## src/rtl/discrete_i2s_sample_tx.sv

```systemverilog
// rtl/discrete_i2s_sample_tx.sv - FIFO-buffered mono sample to stereo I2S serializer
// Define I2S_TX_LEFT_JUSTIFIED_EN for left-justified alignment (default: standard I2S).
module discrete_i2s_sample_tx #(
    parameter int BCLK_HALF  = 4,
    parameter int FIFO_DEPTH = 4,
    parameter int LEVEL_W    = 3
) (
    input  logic               clk,
    input  logic               reset_n,
    input  logic               audio_clk_en,
    input  logic signed [15:0] sample_in,
    input  logic               clear_flags,
    output logic               i2s_bclk,
    output logic               i2s_lrck,
    output logic               i2s_data,
    output logic [LEVEL_W-1:0] fifo_level,
    output logic               overflow,
    output logic               underrun
);
    localparam int DIV_W = (BCLK_HALF > 1) ? $clog2(BCLK_HALF) : 1;
    localparam int PTR_W = $clog2(FIFO_DEPTH);
    localparam logic [DIV_W-1:0]   DIV_MAX  = DIV_W'(BCLK_HALF - 1);
    localparam logic [LEVEL_W-1:0] LVL_FULL = LEVEL_W'(FIFO_DEPTH);

    // IDLE means no frame has started since reset; the first fall event opens slot 0
    typedef enum logic {ST_IDLE, ST_RUN} state_t;
    state_t state, state_nxt;

    logic [DIV_W-1:0] div_cnt;
    logic [4:0]       slot_cnt, slot_nxt;
    logic             fall_evt, frame_start, half_start;
    logic [15:0]      held, shift_reg, word_nxt;
    logic [15:0]      mem [FIFO_DEPTH];
    logic [PTR_W-1:0] wr_ptr, rd_ptr;
    logic             fifo_empty, fifo_full, do_push, do_pop, push_drop;

    assign fall_evt = (div_cnt == DIV_MAX) && i2s_bclk;

    always_ff @(posedge clk or negedge reset_n) begin
        if (!reset_n) begin
            div_cnt  <= '0;
            i2s_bclk <= 1'b0;
        end else if (div_cnt == DIV_MAX) begin
            div_cnt  <= '0;
            i2s_bclk <= ~i2s_bclk;
        end else begin
            div_cnt <= div_cnt + DIV_W'(1);
        end
    end

    always_ff @(posedge clk or negedge reset_n) begin
        if (!reset_n) state <= ST_IDLE;
        else          state <= state_nxt;
    end

    always_comb begin
        state_nxt   = state;
        slot_nxt    = slot_cnt;
        frame_start = 1'b0;
        half_start  = 1'b0;
        if (fall_evt) begin
            if (state == ST_IDLE) begin
                state_nxt   = ST_RUN;
                slot_nxt    = 5'd0;
                frame_start = 1'b1;
            end else begin
                slot_nxt    = slot_cnt + 5'd1;
                frame_start = (slot_cnt == 5'd31);
            end
            half_start = (slot_nxt[3:0] == 4'd0);
        end
    end

    assign fifo_empty = (fifo_level == '0);
    assign fifo_full  = (fifo_level == LVL_FULL);
    assign do_pop     = frame_start && !fifo_empty;
    // A simultaneous pop frees the slot, so a push into a full FIFO is accepted then
    assign do_push    = audio_clk_en && (!fifo_full || do_pop);
    assign push_drop  = audio_clk_en && fifo_full && !do_pop;
    assign word_nxt   = do_pop ? mem[rd_ptr] : held;

    always_ff @(posedge clk) begin
        if (do_push) mem[wr_ptr] <= sample_in;
    end

    always_ff @(posedge clk or negedge reset_n) begin
        if (!reset_n) begin
            wr_ptr     <= '0;
            rd_ptr     <= '0;
            fifo_level <= '0;
        end else begin
            if (do_push) wr_ptr <= wr_ptr + PTR_W'(1);
            if (do_pop)  rd_ptr <= rd_ptr + PTR_W'(1);
            if (do_push && !do_pop)      fifo_level <= fifo_level + LEVEL_W'(1);
            else if (do_pop && !do_push) fifo_level <= fifo_level - LEVEL_W'(1);
        end
    end

    always_ff @(posedge clk or negedge reset_n) begin
        if (!reset_n) begin
            slot_cnt  <= '0;
            i2s_lrck  <= 1'b0;
            i2s_data  <= 1'b0;
            held      <= '0;
            shift_reg <= '0;
        end else if (fall_evt) begin
            slot_cnt <= slot_nxt;
            i2s_lrck <= slot_nxt[4];
            if (frame_start) held <= word_nxt;
`ifdef I2S_TX_LEFT_JUSTIFIED_EN
            if (half_start) begin
                i2s_data  <= word_nxt[15];
                shift_reg <= {word_nxt[14:0], 1'b0};
            end else begin
                i2s_data  <= shift_reg[15];
                shift_reg <= {shift_reg[14:0], 1'b0};
            end
`else
            // Slot 0 emits the LSB left over from the previous half-word
            i2s_data <= shift_reg[15];
            if (half_start) shift_reg <= word_nxt;
            else            shift_reg <= {shift_reg[14:0], 1'b0};
`endif
        end
    end

    always_ff @(posedge clk or negedge reset_n) begin
        if (!reset_n) begin
            overflow <= 1'b0;
            underrun <= 1'b0;
        end else begin
            if (push_drop)        overflow <= 1'b1;
            else if (clear_flags) overflow <= 1'b0;
            if (frame_start && fifo_empty) underrun <= 1'b1;
            else if (clear_flags)          underrun <= 1'b0;
        end
    end
endmodule

```

## config.mk

```make
export PLATFORM = asap7
export DESIGN_NAME = discrete_i2s_sample_tx
export DESIGN_NICKNAME = d
export VERILOG_FILES = /design/src/rtl/discrete_i2s_sample_tx.sv
export SDC_FILE = /design/constraint.sdc
export NUM_CORES = 1
export LEC_CHECK = 0
export BUFFER_PORTS_ARGS = -buffer_cell BUFx2_ASAP7_75t_R
export CAP_MARGIN = 5
export CORE_MARGIN = 2
export CORE_UTILIZATION = 42
export CORNER = TC
export CTS_CLUSTER_SIZE = 20
export DETAILED_ROUTE_END_ITERATION = 6
export SLEW_MARGIN = 20
export SYNTH_ARGS = -nofsm -noshare
export SYNTH_HDL_FRONTEND = slang
export SYNTH_SLANG_ARGS = --single-unit
```

## constraint.sdc

```tcl
# times in ps, capacitances in fF
create_clock -name clk -period 410 [get_ports clk]
set_input_delay 41 -clock clk [delete_from_list [all_inputs] [get_ports clk]]
set_output_delay 41 -clock clk [all_outputs]
set_load 3 [all_outputs]
```

Yosys cells after proc, flatten, opt, wreduce, memory -nomap -nowiden:

Memories as Yosys holds them, arrays and structs flattened.
Index checks and enable logic that the tools add are counted.

* flip-flop bits (word level): 52
* bits in writable memories: 64
* output and inout bits: 8
* logic and storage cells: 58
* memories kept: 1

* add/sub/neg operators: 6
* equal/unequal tests: 3
* mux-type cells: 15
* bitwise gates (word level): 1
* reduce and logical (&&, ||, !) cells: 19

Memories
* mem: words 4, bits a word 16, read ports 1, clocked after memory_dff 0, wr ports 1, RTL line 33 `logic [15:0] mem [FIFO_DEPTH];`

Operators by type and width (number)
* $mux W16: 2
* $mux W5: 2
* $logic_and A1 B1 Y1: 8
* $mux W1: 8
* $add A2 B1 Y2 const B: 3
* $mux W3: 2
* $reduce_bool A2 Y1: 3
* $add A5 B1 Y5 const B: 1
* $eq A5 B5 Y1 const B: 1
* $logic_not A1 Y1: 4
* $logic_not A4 Y1: 1
* $add A3 B1 Y3 const B: 1
* $eq A3 B3 Y1 const B: 1
* $logic_not A3 Y1: 1
* $sub A3 B1 Y3 const B: 1
* $eq A2 B2 Y1 const B: 1
* $mux W2: 1
* $reduce_and A2 Y1: 1
* $logic_or A1 B1 Y1: 1
* $not A1 Y1: 1

Depth between registers and ports, before layout:

Gate-level depths: netlist of the first run.

* depth after elaboration: 10
* depth in mapped cells: 8

Worst setup path before layout of the first run:

OpenSTA, ideal clock, no wires.

* path type: flip-flop to flip-flop
* from: register div_cnt[0]
* to: memory mem[3][12]
* setup time: 17.5 ps
* arrival: 297.1 ps
* required time: 392.5 ps
* slack: 95.5 ps
* cell stages (with the launch flop): 9
* period minus slack after synthesis: 314.5 ps
* cell sequence: DFFASRHQNx1 BUFx6f OR4x1 OR3x1 BUFx6f AO211x2 BUFx6f NAND2x1 OA21x2

* cells in the longest elaborated chain, start to end: 8

Ends and longest elaborated chain
* from (decl): RTL line 29 `logic [DIV_W-1:0] div_cnt;`
* from (signal assigned): RTL line 47 `div_cnt <= div_cnt + DIV_W'(1);`
* $eq A2 B2 Y1: RTL line 37 `assign fall_evt = (div_cnt == DIV_MAX) && i2s_bclk;`
* $logic_and A1 B1 Y1: RTL line 37
* $mux W1: RTL line 61 `if (fall_evt) begin`
* $logic_and A1 B1 Y1: RTL line 76 `assign do_pop = frame_start && !fifo_empty;`
* $logic_or A1 B1 Y1: RTL line 78 `assign do_push = audio_clk_en && (!fifo_full || do_pop);`
* $logic_and A1 B1 Y1: RTL line 78
* $mux W1: RTL line 83 `if (do_push) mem[wr_ptr] <= sample_in;`
* $mux W1 (not written as such): RTL line 83
* to (decl): RTL line 33

Every way passes these cells.

Worst setup path in the final report of the first run:

* from: register div_cnt[0]
* to: register shift_reg[3]

* cells in the longest elaborated chain, start to end: 6
* elaborated cells between the ends (all ways): 7
* those cells by class: 1 x eq/ne; 4 x mux; 2 x reduce/logical

Ends and longest elaborated chain
* $eq A2 B2 Y1 *: RTL line 37
* $logic_and A1 B1 Y1 *: RTL line 37
* $mux W1: RTL line 61
* $logic_and A1 B1 Y1: RTL line 76
* $mux W16: RTL line 80 `assign word_nxt = do_pop ? mem[rd_ptr] : held;`
* $mux W16: RTL line 121 `if (half_start) shift_reg <= word_nxt;`
* to (signal assigned): RTL line 121
* to (signal assigned): RTL line 122 `else shift_reg <= {shift_reg[14:0], 1'b0};`
* to (decl): RTL line 32 `logic [15:0] held, shift_reg, word_nxt;`

Every way passes the cells marked *; elsewhere a longest branch is shown, timed or not.
A chain may end at the register's enable or synchronous reset.

==> metrics.yaml, run 1 <==
rsz0062_at_grt: "false"
netlist_area_sq_um: 81.1
drive_gt1_share_pct: 37.4
vdd_drop_max_uv: 3620
die_h_microns: 17.9
cp_max_fo: 13
vias_per_cell: 6.61
wire_per_inst_microns: 1.80
yosysWarnings: 1
synth_seq_area_share_pct: 46.8
netlist_instances: 577
dpl.hpwl_microns: 933
crit_path_start_kind: "register"
grt_use_total_pct: 5.45
wl_microns: 1410
rr_worst_depth: 6
portBuffers: 27
dp_slack_ps: 34.7
power_mw: 1.59
run_status: "complete, no violations"
power.leakage_nw: 75.2
tns_ps: 0
fin_ws_ps: 28.2
setup_violations: 0
power.density_nw_per_um2: 17100
largest_register_ff_count: 64
clk_pin_slew_ps: 14
syn_to_final_growth_pct: 14.8
ys_types: 29
start_util_pct: 43.5
syn_area_per_cell_sq_um: 0.141
ys_ff_latch: 115
relSlewSlack_pct: 27.1
crit_path_end_kind: "register"
synthTopCellsByArea: "DFFASRHQNx1 24%, DFFHQNx1 23%, NAND2x1 12%"
drtAntennaViolNets: 0
io_pins: 28
reg2reg_slack_ps: 28
fin_crit_ps: 382
cts_root_buffer: "BUFx4"
grt_pass1_wl_microns: 2300
grt_max_degree: 52
synth_top_cell_by_area: "DFFASRHQNx1"
tritoncts: "done"
core_area_sq_um: 187
cp.required_ps: 483
period_share_pct: 93.1
worstMarginPinSlew_ps: 233
clock_latency_ps: 82
ctsLongestPathBuffers: 2
cts_resized: 0
postCtsHoldBufs: 18
r2r-end: "shift_reg[3]"
synth_ff_type: "DFFHQNx1"
use_m2_pct: 13.2
grt.busiest_layer: "M2"
grt_use_m4_pct: 1.57
cts_made_buffers: 17
drc_errors: 0
via_count: 5186
async_reset_ff_share_pct: 44.3
arrival_ps: 455
fin_nets: 692
min_path_type: "in2async"
drt_iter0_drc: 180
synth_top_area_share_pct: 23.8
diodes: 0
routabilityCongestion: 0.543
drv_slew: 0
rows: 50
maxCapViolCount: 0
post-cts-setup-buffers: 0
fmax_mhz: 2620
crit_type: "reg2reg"
cts.sinks: 115
drt_pre_antenna_iters: 4
dieArea_sq_um: 320
grt.overflow.total: 0
die_x_microns: 17.9
r2r-start: "div_cnt[0]"
h-tree-depth: 4
hold_violations: 0
fillerInstances: 959
worst_clock_skew_ps: 4.84
grt_pass1_vias: 4633
use_m3_pct: 10.3
worst max path at each step:
stage / startpoint / endpoint / slack, ps / depth (start not counted)
global placement: div_cnt[0] / shift_reg[3] / 41 / 6
floorplan: div_cnt[0] / mem[3][12] / 95 / 8
global route: div_cnt[0] / shift_reg[7] / 16 / 6
detailed placement: div_cnt[0] / shift_reg[3] / 35 / 6
CTS: div_cnt[0] / shift_reg[7] / 31 / 6
finish: div_cnt[0] / shift_reg[3] / 28 / 6
where the power goes:
part	leakage (nW)	switching (mW)	internal [mW]	total [mW]
clock	7.44	0.139	0.239	0.378
sequential	23.6	0.107	0.560	0.667
combinational	44.2	0.243	0.300	0.543
total	75.2	0.489	1.10	1.59
per-layer routing:
layer,share of wire (%),vias to the layer above,wire [microns]
M6,0,0,0
M1,-,2044,-
M5,2.3,0,33
M2,45,2911,631
M4,5.6,40,79
M3,47,191,666
M7,0,-,0
cells in the mapped netlist (6+ instances only):
master       instances
AND2x2              19
AO21x1              36
AO221x2             13
AO32x1               6
BUFx2               18
BUFx3                8
BUFx6f              10
DFFASRHQNx1         51
DFFHQNx1            64
INVx1               59
NAND2x1            109
NOR2x1              17
OA211x2             18
OA21x2              81
OAI21x1             18
OR2x2               18
worst max-delay path: stages, from the launching register on:
cell and delay [ps]:
DFFASRHQNx1 85, OR4x1 63, OR3x1 67, AO21x1 62
BUFx6f 37, AO32x1 30, AO21x1 22
final cells by class:
type	instances	area (sq um)	share of cell area, %
multi-input combinational	365	36.8	39.5
inverter	59	2.58	2.77
clock inverter	7	0.510	0.548
clock buffer	25	4.71	5.06
tap	100	2.92	3.13
sequential	115	38.0	40.8
timing repair buffer	63	5.41	5.81
tie	51	2.23	2.40
through the flow:
| stage | instance area, sq um | hold WS, ps | instances | util, % |
|---|---|---|---|---|
| floorplan | 83.3 | 19.8 | 627 | - |
| global placement | 86.4 | 58.3 | 733 | 46.3 |
| detailed placement | 86.4 | 59.6 | 733 | 46.3 |
| CTS | 93.0 | 0.371 | 783 | 49.8 |
| global route | 93.1 | 0.312 | 785 | 49.9 |
| finish | 93.1 | 1.57 | 785 | 49.9 |
logic make-up (layout without fill, tap and decap cells):
family          after synthesis  in the layout  share of synthesized area, %
compound gates              182            182                          24.7
simple gates                177            177                          19.4
flops                       115            115                          46.8
buf+inv                      96            154                          7.78
xor+xnor                      6              6                          1.19
other cells                   1             51                        0.0539
cells in the final DEF (no fill, tap or decap):
cell / count
TIEHIx1: 51
BUFx4f: 3
INVx1: 59
BUFx4: 1
BUFx3: 6
OR5x1: 1
AO32x1: 6
NAND2x1: 109
OA211x2: 18
AOI21x1: 5
BUFx10: 18
INVx3: 7
AND4x1: 1
OA22x2: 1
AO211x2: 4
OA21x2: 81
OR2x2: 18
XNOR2x2: 5
NOR3x2: 1
AO21x1: 36
OR3x1: 5
NOR2x1: 17
AND3x1: 5
BUFx2: 49
AO221x2: 13
OAI21x1: 18
BUFx24: 1
AND2x2: 19
XOR2x2: 1
BUFx6f: 10
OR4x1: 1
DFFASRHQNx1: 51
DFFHQNx1: 64
(Power assumes the default switching activity.)
==> run 2: changes to the inputs <==
PLACE_DENSITY = 0.69   (was not set)
RECOVER_POWER = 100   (was not set)
==> run 2 against run 1 <==
  * Wire length decreased by 4.3%
  * Clock power decreased by 4%
  * Combinational power decreased by 1%
  * Sequential power decreased by 0.6%
  * Global-route usage decreased by 0.15 points
  * Clock skew increased by 3.3 ps
  * Sequential share of layout area increased by 0.53 points
  * Final area decreased by 1.3%
  * Critical path type unchanged
  * Critical endpoint is now mem[2][3]
  * Largest power group unchanged
  * Highest routed layer unchanged
==> metrics.yaml, run 2 (synthesis gave the netlist of run 1 again) <==
crit_path_start_kind: "register"
crit_type: "reg2reg"
power.leakage_nw: 72.4  # -3.8%
r2r-start: "div_cnt[0]"
p_int_mw: 1.07  # -2.3%
p_clk_share_pct: 23.2  # -0.6 points
h-tree-depth: 4  # unchanged
dp_cells: 730  # -0.41%
maxCapViolCount: 0  # unchanged
hold_violations: 0  # unchanged
cp_max_fo: 18  # +5
hp-start: "audio_clk_en"
vias_per_cell: 6.52  # -1.2%
clock_latency_ps: 84  # +3 ps
diodes: 0  # unchanged
drc_errors: 0  # unchanged
grt.overflow.total: 0  # unchanged
grt_pass1_vias: 4834  # +4.3%
start_util_pct: 43.5  # unchanged
routed-wl-m4_microns: 85  # +7.6%
cts_root_buffer: "BUFx4"
drv_slew: 0  # unchanged
power_frac_comb_pct: 34.3  # about the same
portBuffers: 27  # unchanged
worstMarginPinSlew_ps: 229  # -4.44 ps
dieArea_sq_um: 320  # unchanged
grt_max_degree: 67  # +29%
wire_per_inst_microns: 1.73  # -3.6%
cts_resized: 0  # unchanged
syn_to_final_growth_pct: 13.3
arrival_ps: 455  # about the same
cts.sinks: 115  # unchanged
min_path_type: "in2reg"
layout.cells.non_filler: 780  # -0.64%
setup_violations: 0  # unchanged
fin_ws_ps: 22.7  # -5.51 ps
grt_use_total_pct: 5.30  # -0.15 points
m2_length_microns: 576  # -8.7%
grt_pass1_wl_microns: 2280  # -1.0%
drt_iter0_drc: 127  # -29%
dp_slack_ps: 46.5  # +11.8 ps
run_status: "complete, no violations"
drive_gt1_share_pct: 36.9  # -0.46 points
die_x_microns: 17.9  # unchanged
post-cts-setup-buffers: 0  # unchanged
crit_path_end_kind: "register"
switchingPower_mw: 0.486  # -0.58%
worst_clock_skew_ps: 8.13  # +3.29 ps
fmax_mhz: 2580  # -1.4%
wl_microns: 1350  # -4.3%
core_area_sq_um: 187  # unchanged
clk_pin_slew_ps: 14  # about the same
die_h_microns: 17.9  # unchanged
fin_util_pct: 49.3  # -0.64 points
final_cell_mix: "109 x NAND2x1, 81 x OA21x2, 64 x DFFHQNx1, 59 x INVx1, 54 x BUFx2"
postCtsHoldBufs: 18  # unchanged
tritoncts: "done"
drt_pre_antenna_iters: 4  # unchanged
seqPwrFrac_pct: 42.5  # +0.5 points
via_count: 5089  # -1.9%
power.density_nw_per_um2: 17000  # -0.52%
largest_register_ff_count: 64  # unchanged
rows: 50  # unchanged
wl_m3_microns: 663  # -0.45%
tns_ps: 0  # unchanged
routabilityCongestion: 0.539  # -0.77%
io_pins: 28  # unchanged
final_common_cell: "NAND2x1"
cp-startpoint: "div_cnt[0]"
drtAntennaViolNets: 0  # unchanged
rsz0062_at_grt: "false"
cp.required_ps: 478  # -5 ps
fin_nets: 687  # -0.72%
period_share_pct: 94.5  # +1.3 points
cts_made_buffers: 17  # unchanged
ctsLongestPathBuffers: 2  # unchanged
fin_crit_ps: 387  # +5.51 ps
swShare_pct: 31.2  # +0.38 points
vdd_drop_max_uv: 4300  # +19%
power_mw: 1.56  # -1.8%
relSlewSlack_pct: 28.5  # +1.4 points
dpl.hpwl_microns: 906  # -2.9%
-- run 2: power groups by stage --
stage / clock (mW) / sequential [mW] / combinational [mW]
after CTS: 0.365 / 0.664 / 0.543
after floorplan: 0 / 0.662 / 0.493
after global routing: 0.378 / 0.672 / 0.566
after detailed placement: 0 / 0.672 / 0.537
final: 0.361 / 0.663 / 0.535
after global placement: 0 / 0.670 / 0.530
-- run 2: critical path: stages, from the launching register on --
cell,delay (ps)
DFFASRHQNx1,86
OR4x1,61
OR3x1,67
AO211x2,46
BUFx2,53
NAND2x1,22
OA21x2,24
-- run 2: area by class of cell --
type,count,area (sq um)
multi-input cells,365,36.8
tie cells,51,2.23
repair buffers,58,4.43
well taps,100,2.92
inverters,59,2.58
clock inverters,6,0.496
fillers,915,94.7
clock buffers,26,4.51
flip-flops and latches,115,38.0
-- run 2: metal layers --
metal	GRT usage, %	share of wire, %	vias to the layer above
M7	0	0	-
M6	0	0	0
M5	1.28	1.9	0
M4	1.74	6.3	36
M3	10.3	49	176
M2	12.5	43	2843
M1	-	-	2034
-- run 2: worst paths after layout --
check	end	slack, ps	cells after the start
min in group asynchronous	held[6]	3	1
worst min register to register	slot_cnt[3]	59	1
worst max register to register	mem[2][3]	23	6
worst min-delay path	overflow	2	3
worst max-delay path	mem[2][3]	23	6
max in group asynchronous	wr_ptr[1]	355	1
-- run 2: metrics by stage --
step / hold slack [ps] / area (sq um)
final: 2.26 / 91.9
after global placement: 58.7 / 85.9
after CTS: 1.46 / 92.3
after global routing: 0.0130 / 91.9
after floorplan: 19.8 / 83.3
after detailed placement: 59.0 / 85.9
==> run 3: changes to the inputs <==
PLACE_DENSITY = not set   (was 0.69)
PLACE_DENSITY_LB_ADDON = 0.25   (was not set)
==> run 3 against run 2 <==
  * Worst setup slack gained 12 ps
  * Sequential share of layout area decreased by 0.60 points
  * Clock skew down 2.5 ps
  * Sequential power hardly changed
  * Count of clock-buffer cells in the layout unchanged
  * Via count rose by 2.1%
  * Critical path type unchanged
  * Largest power group unchanged
==> metrics.yaml, run 3 (synthesis gave the netlist of run 1 again) <==
crit_type: "reg2reg"
drtAntennaViolNets: 0  # unchanged
drv_slew: 0  # unchanged
setup_violations: 0  # unchanged
fillerInstances: 948  # +3.6%
portBuffers: 27  # unchanged
final_cell_mix: "109 x NAND2x1, 81 x OA21x2, 65 x BUFx2, 64 x DFFHQNx1, 59 x INVx1"
io_pins: 28  # unchanged
tritoncts: "done"
cp.required_ps: 478  # about the same
largest_register_ff_count: 64  # unchanged
cts_made_buffers: 17  # unchanged
hold_slack_ps: 2.32  # +0.0637 ps
diodes: 0  # unchanged
relSlewSlack_pct: 46.7  # +18 points
top_layer_used: "M5"
m2_length_microns: 606  # +5.2%
critPathBufInv: 1  # unchanged
wl_m3_microns: 688  # +3.8%
routabilityCongestion: 0.528  # -2.1%
fin_crit_ps: 375  # -12.1 ps
drt_pre_antenna_iters: 3  # -1
rsz0062_at_grt: "false"
maxCapViolCount: 0  # unchanged
fin_nets: 697  # +1.5%
fin_ws_ps: 34.7  # +12.1 ps
slowest_delay_ps: 83  # -3 ps
tns_ps: 0  # unchanged
grt.overflow.total: 0  # unchanged
fmax_mhz: 2660  # +3.2%
seqPwrFrac_pct: 41.3  # -1.2 points
dieArea_sq_um: 320  # unchanged
cts.sinks: 115  # unchanged
h-tree-depth: 4  # unchanged
vias_per_cell: 6.57  # +0.77%
dpl.hpwl_microns: 921  # +1.6%
power_frac_comb_pct: 33.4  # -0.9 points
worstMarginPinSlew_ps: 170  # -58.4 ps
die_x_microns: 17.9  # unchanged
cp_top_family: "simple AND/OR/NAND/NOR gates"
grt_pass1_vias: 4815  # -0.39%
start_util_pct: 43.5  # unchanged
power.leakage_nw: 74.2  # +2.6%
power.density_nw_per_um2: 17200  # +1.5%
cts_root_buffer: "BUFx4"
drt_iter0_drc: 108  # -15%
final_common_cell: "NAND2x1"
core_area_sq_um: 187  # unchanged
dp_slack_ps: 49.2  # +2.71 ps
clock_latency_ps: 83  # -2 ps
clk_pin_slew_ps: 14  # about the same
grt_max_degree: 67  # unchanged
syn_to_final_growth_pct: 15.0
period_share_pct: 91.5  # -2.9 points
run_status: "complete, no violations"
p_int_mw: 1.12  # +4.1%
cp_max_fo: 14  # -4
wl_microns: 1420  # +5.0%
grt_pass1_wl_microns: 2370  # +4.1%
wire_per_inst_microns: 1.79  # +3.6%
die_h_microns: 17.9  # unchanged
worst_clock_skew_ps: 5.65  # -2.48 ps
hold_violations: 0  # unchanged
ctsLongestPathBuffers: 2  # unchanged
via_count: 5194  # +2.1%
p_clk_share_pct: 25.3  # +2.1 points
grt_use_total_pct: 5.61  # +0.31 points
switchingPower_mw: 0.489  # +0.68%
slowest_stage: "DFFASRHQNx1"
arrival_ps: 444  # -12 ps
crit_chain: "OR4x1 > OR3x1 > AO211x2 > BUFx2 > NAND2x1 > OA21x2"
rows: 50  # unchanged
swShare_pct: 30.5  # -0.71 points
drc_errors: 0  # unchanged
min_path_type: "in2async"
drive_gt1_share_pct: 37.8  # +0.91 points
routed-wl-m4_microns: 84  # -1.2%
crit_path_end_kind: "register"
vdd_drop_max_uv: 4630  # +7.7%
crit_path_start_kind: "register"
==> run 3: worst register-to-register path, stage by stage, from the launching register on <==
cell and delay [ps]:
DFFASRHQNx1 83, OR4x1 61, OR3x1 69, AO211x2 51, BUFx2 52, NAND2x1 22, OA21x2 24
==> run 3: final timing paths <==
| kind | slack [ps] | cells after the start | from | to |
|---|---|---|---|---|
| max | 35 | 6 | div_cnt[1] | mem[1][4] |
| max in group asynchronous | 279 | 5 | reset_n | wr_ptr[1] |
| max reg2reg | 35 | 6 | div_cnt[1] | mem[1][4] |
| min in group clk | 5 | 3 | sample_in[6] | mem[1][6] |
| min reg2reg | 59 | 1 | slot_cnt[3] | slot_cnt[3] |
| min | 2 | 4 | reset_n | rd_ptr[0] |
==> run 3: area by class of cell <==
class / count / area (sq um) / share of cell area, %
Sequential cell: 115 / 38.0 / 40.7
Inverter: 59 / 2.58 / 2.77
Tie cell: 51 / 2.23 / 2.39
Tap cell: 100 / 2.92 / 3.13
Clock inverter: 6 / 0.437 / 0.469
Clock buffer: 26 / 5.19 / 5.56
Multi-Input combinational cell: 365 / 36.8 / 39.4
Timing Repair Buffer: 68 / 5.16 / 5.53
==> run 3: metal layers <==
layer / up-vias / track usage [%]
M7: - / 0
M6: 0 / 0
M5: 0 / 1.96
M4: 35 / 1.58
M3: 211 / 10.7
M2: 2894 / 13.1
M1: 2054 / -
==> run 3: timing repair <==
item / in CTS / in global routing
setup buffers: 0 / 0
hold endpoints to repair: 66 / 31
resized for setup: 0 / 0
hold buffers: 18 / 7
==> run 3: power groups by stage <==
stage	logic, mW	registers [mW]	clock network [mW]
CTS	0.543	0.664	0.410
global placement	0.531	0.671	0
detailed placement	0.537	0.672	0
global route	0.568	0.672	0.423
finish	0.536	0.664	0.407
floorplan	0.493	0.662	0
==> run 3: metrics by stage <==
stage / util, % / instance area (sq um) / std cells / total power [mW]
5_1_grt: 50.0 / 93.3 / 790 / 1.66
3_3_place_gp: 46.1 / 86.0 / 731 / 1.20
2_1_floorplan: - / 83.3 / 627 / 1.16
6_report: 50.0 / 93.3 / 790 / 1.61
4_1_cts: 49.8 / 93.0 / 781 / 1.62
3_5_place_dp: 46.1 / 86.0 / 731 / 1.21
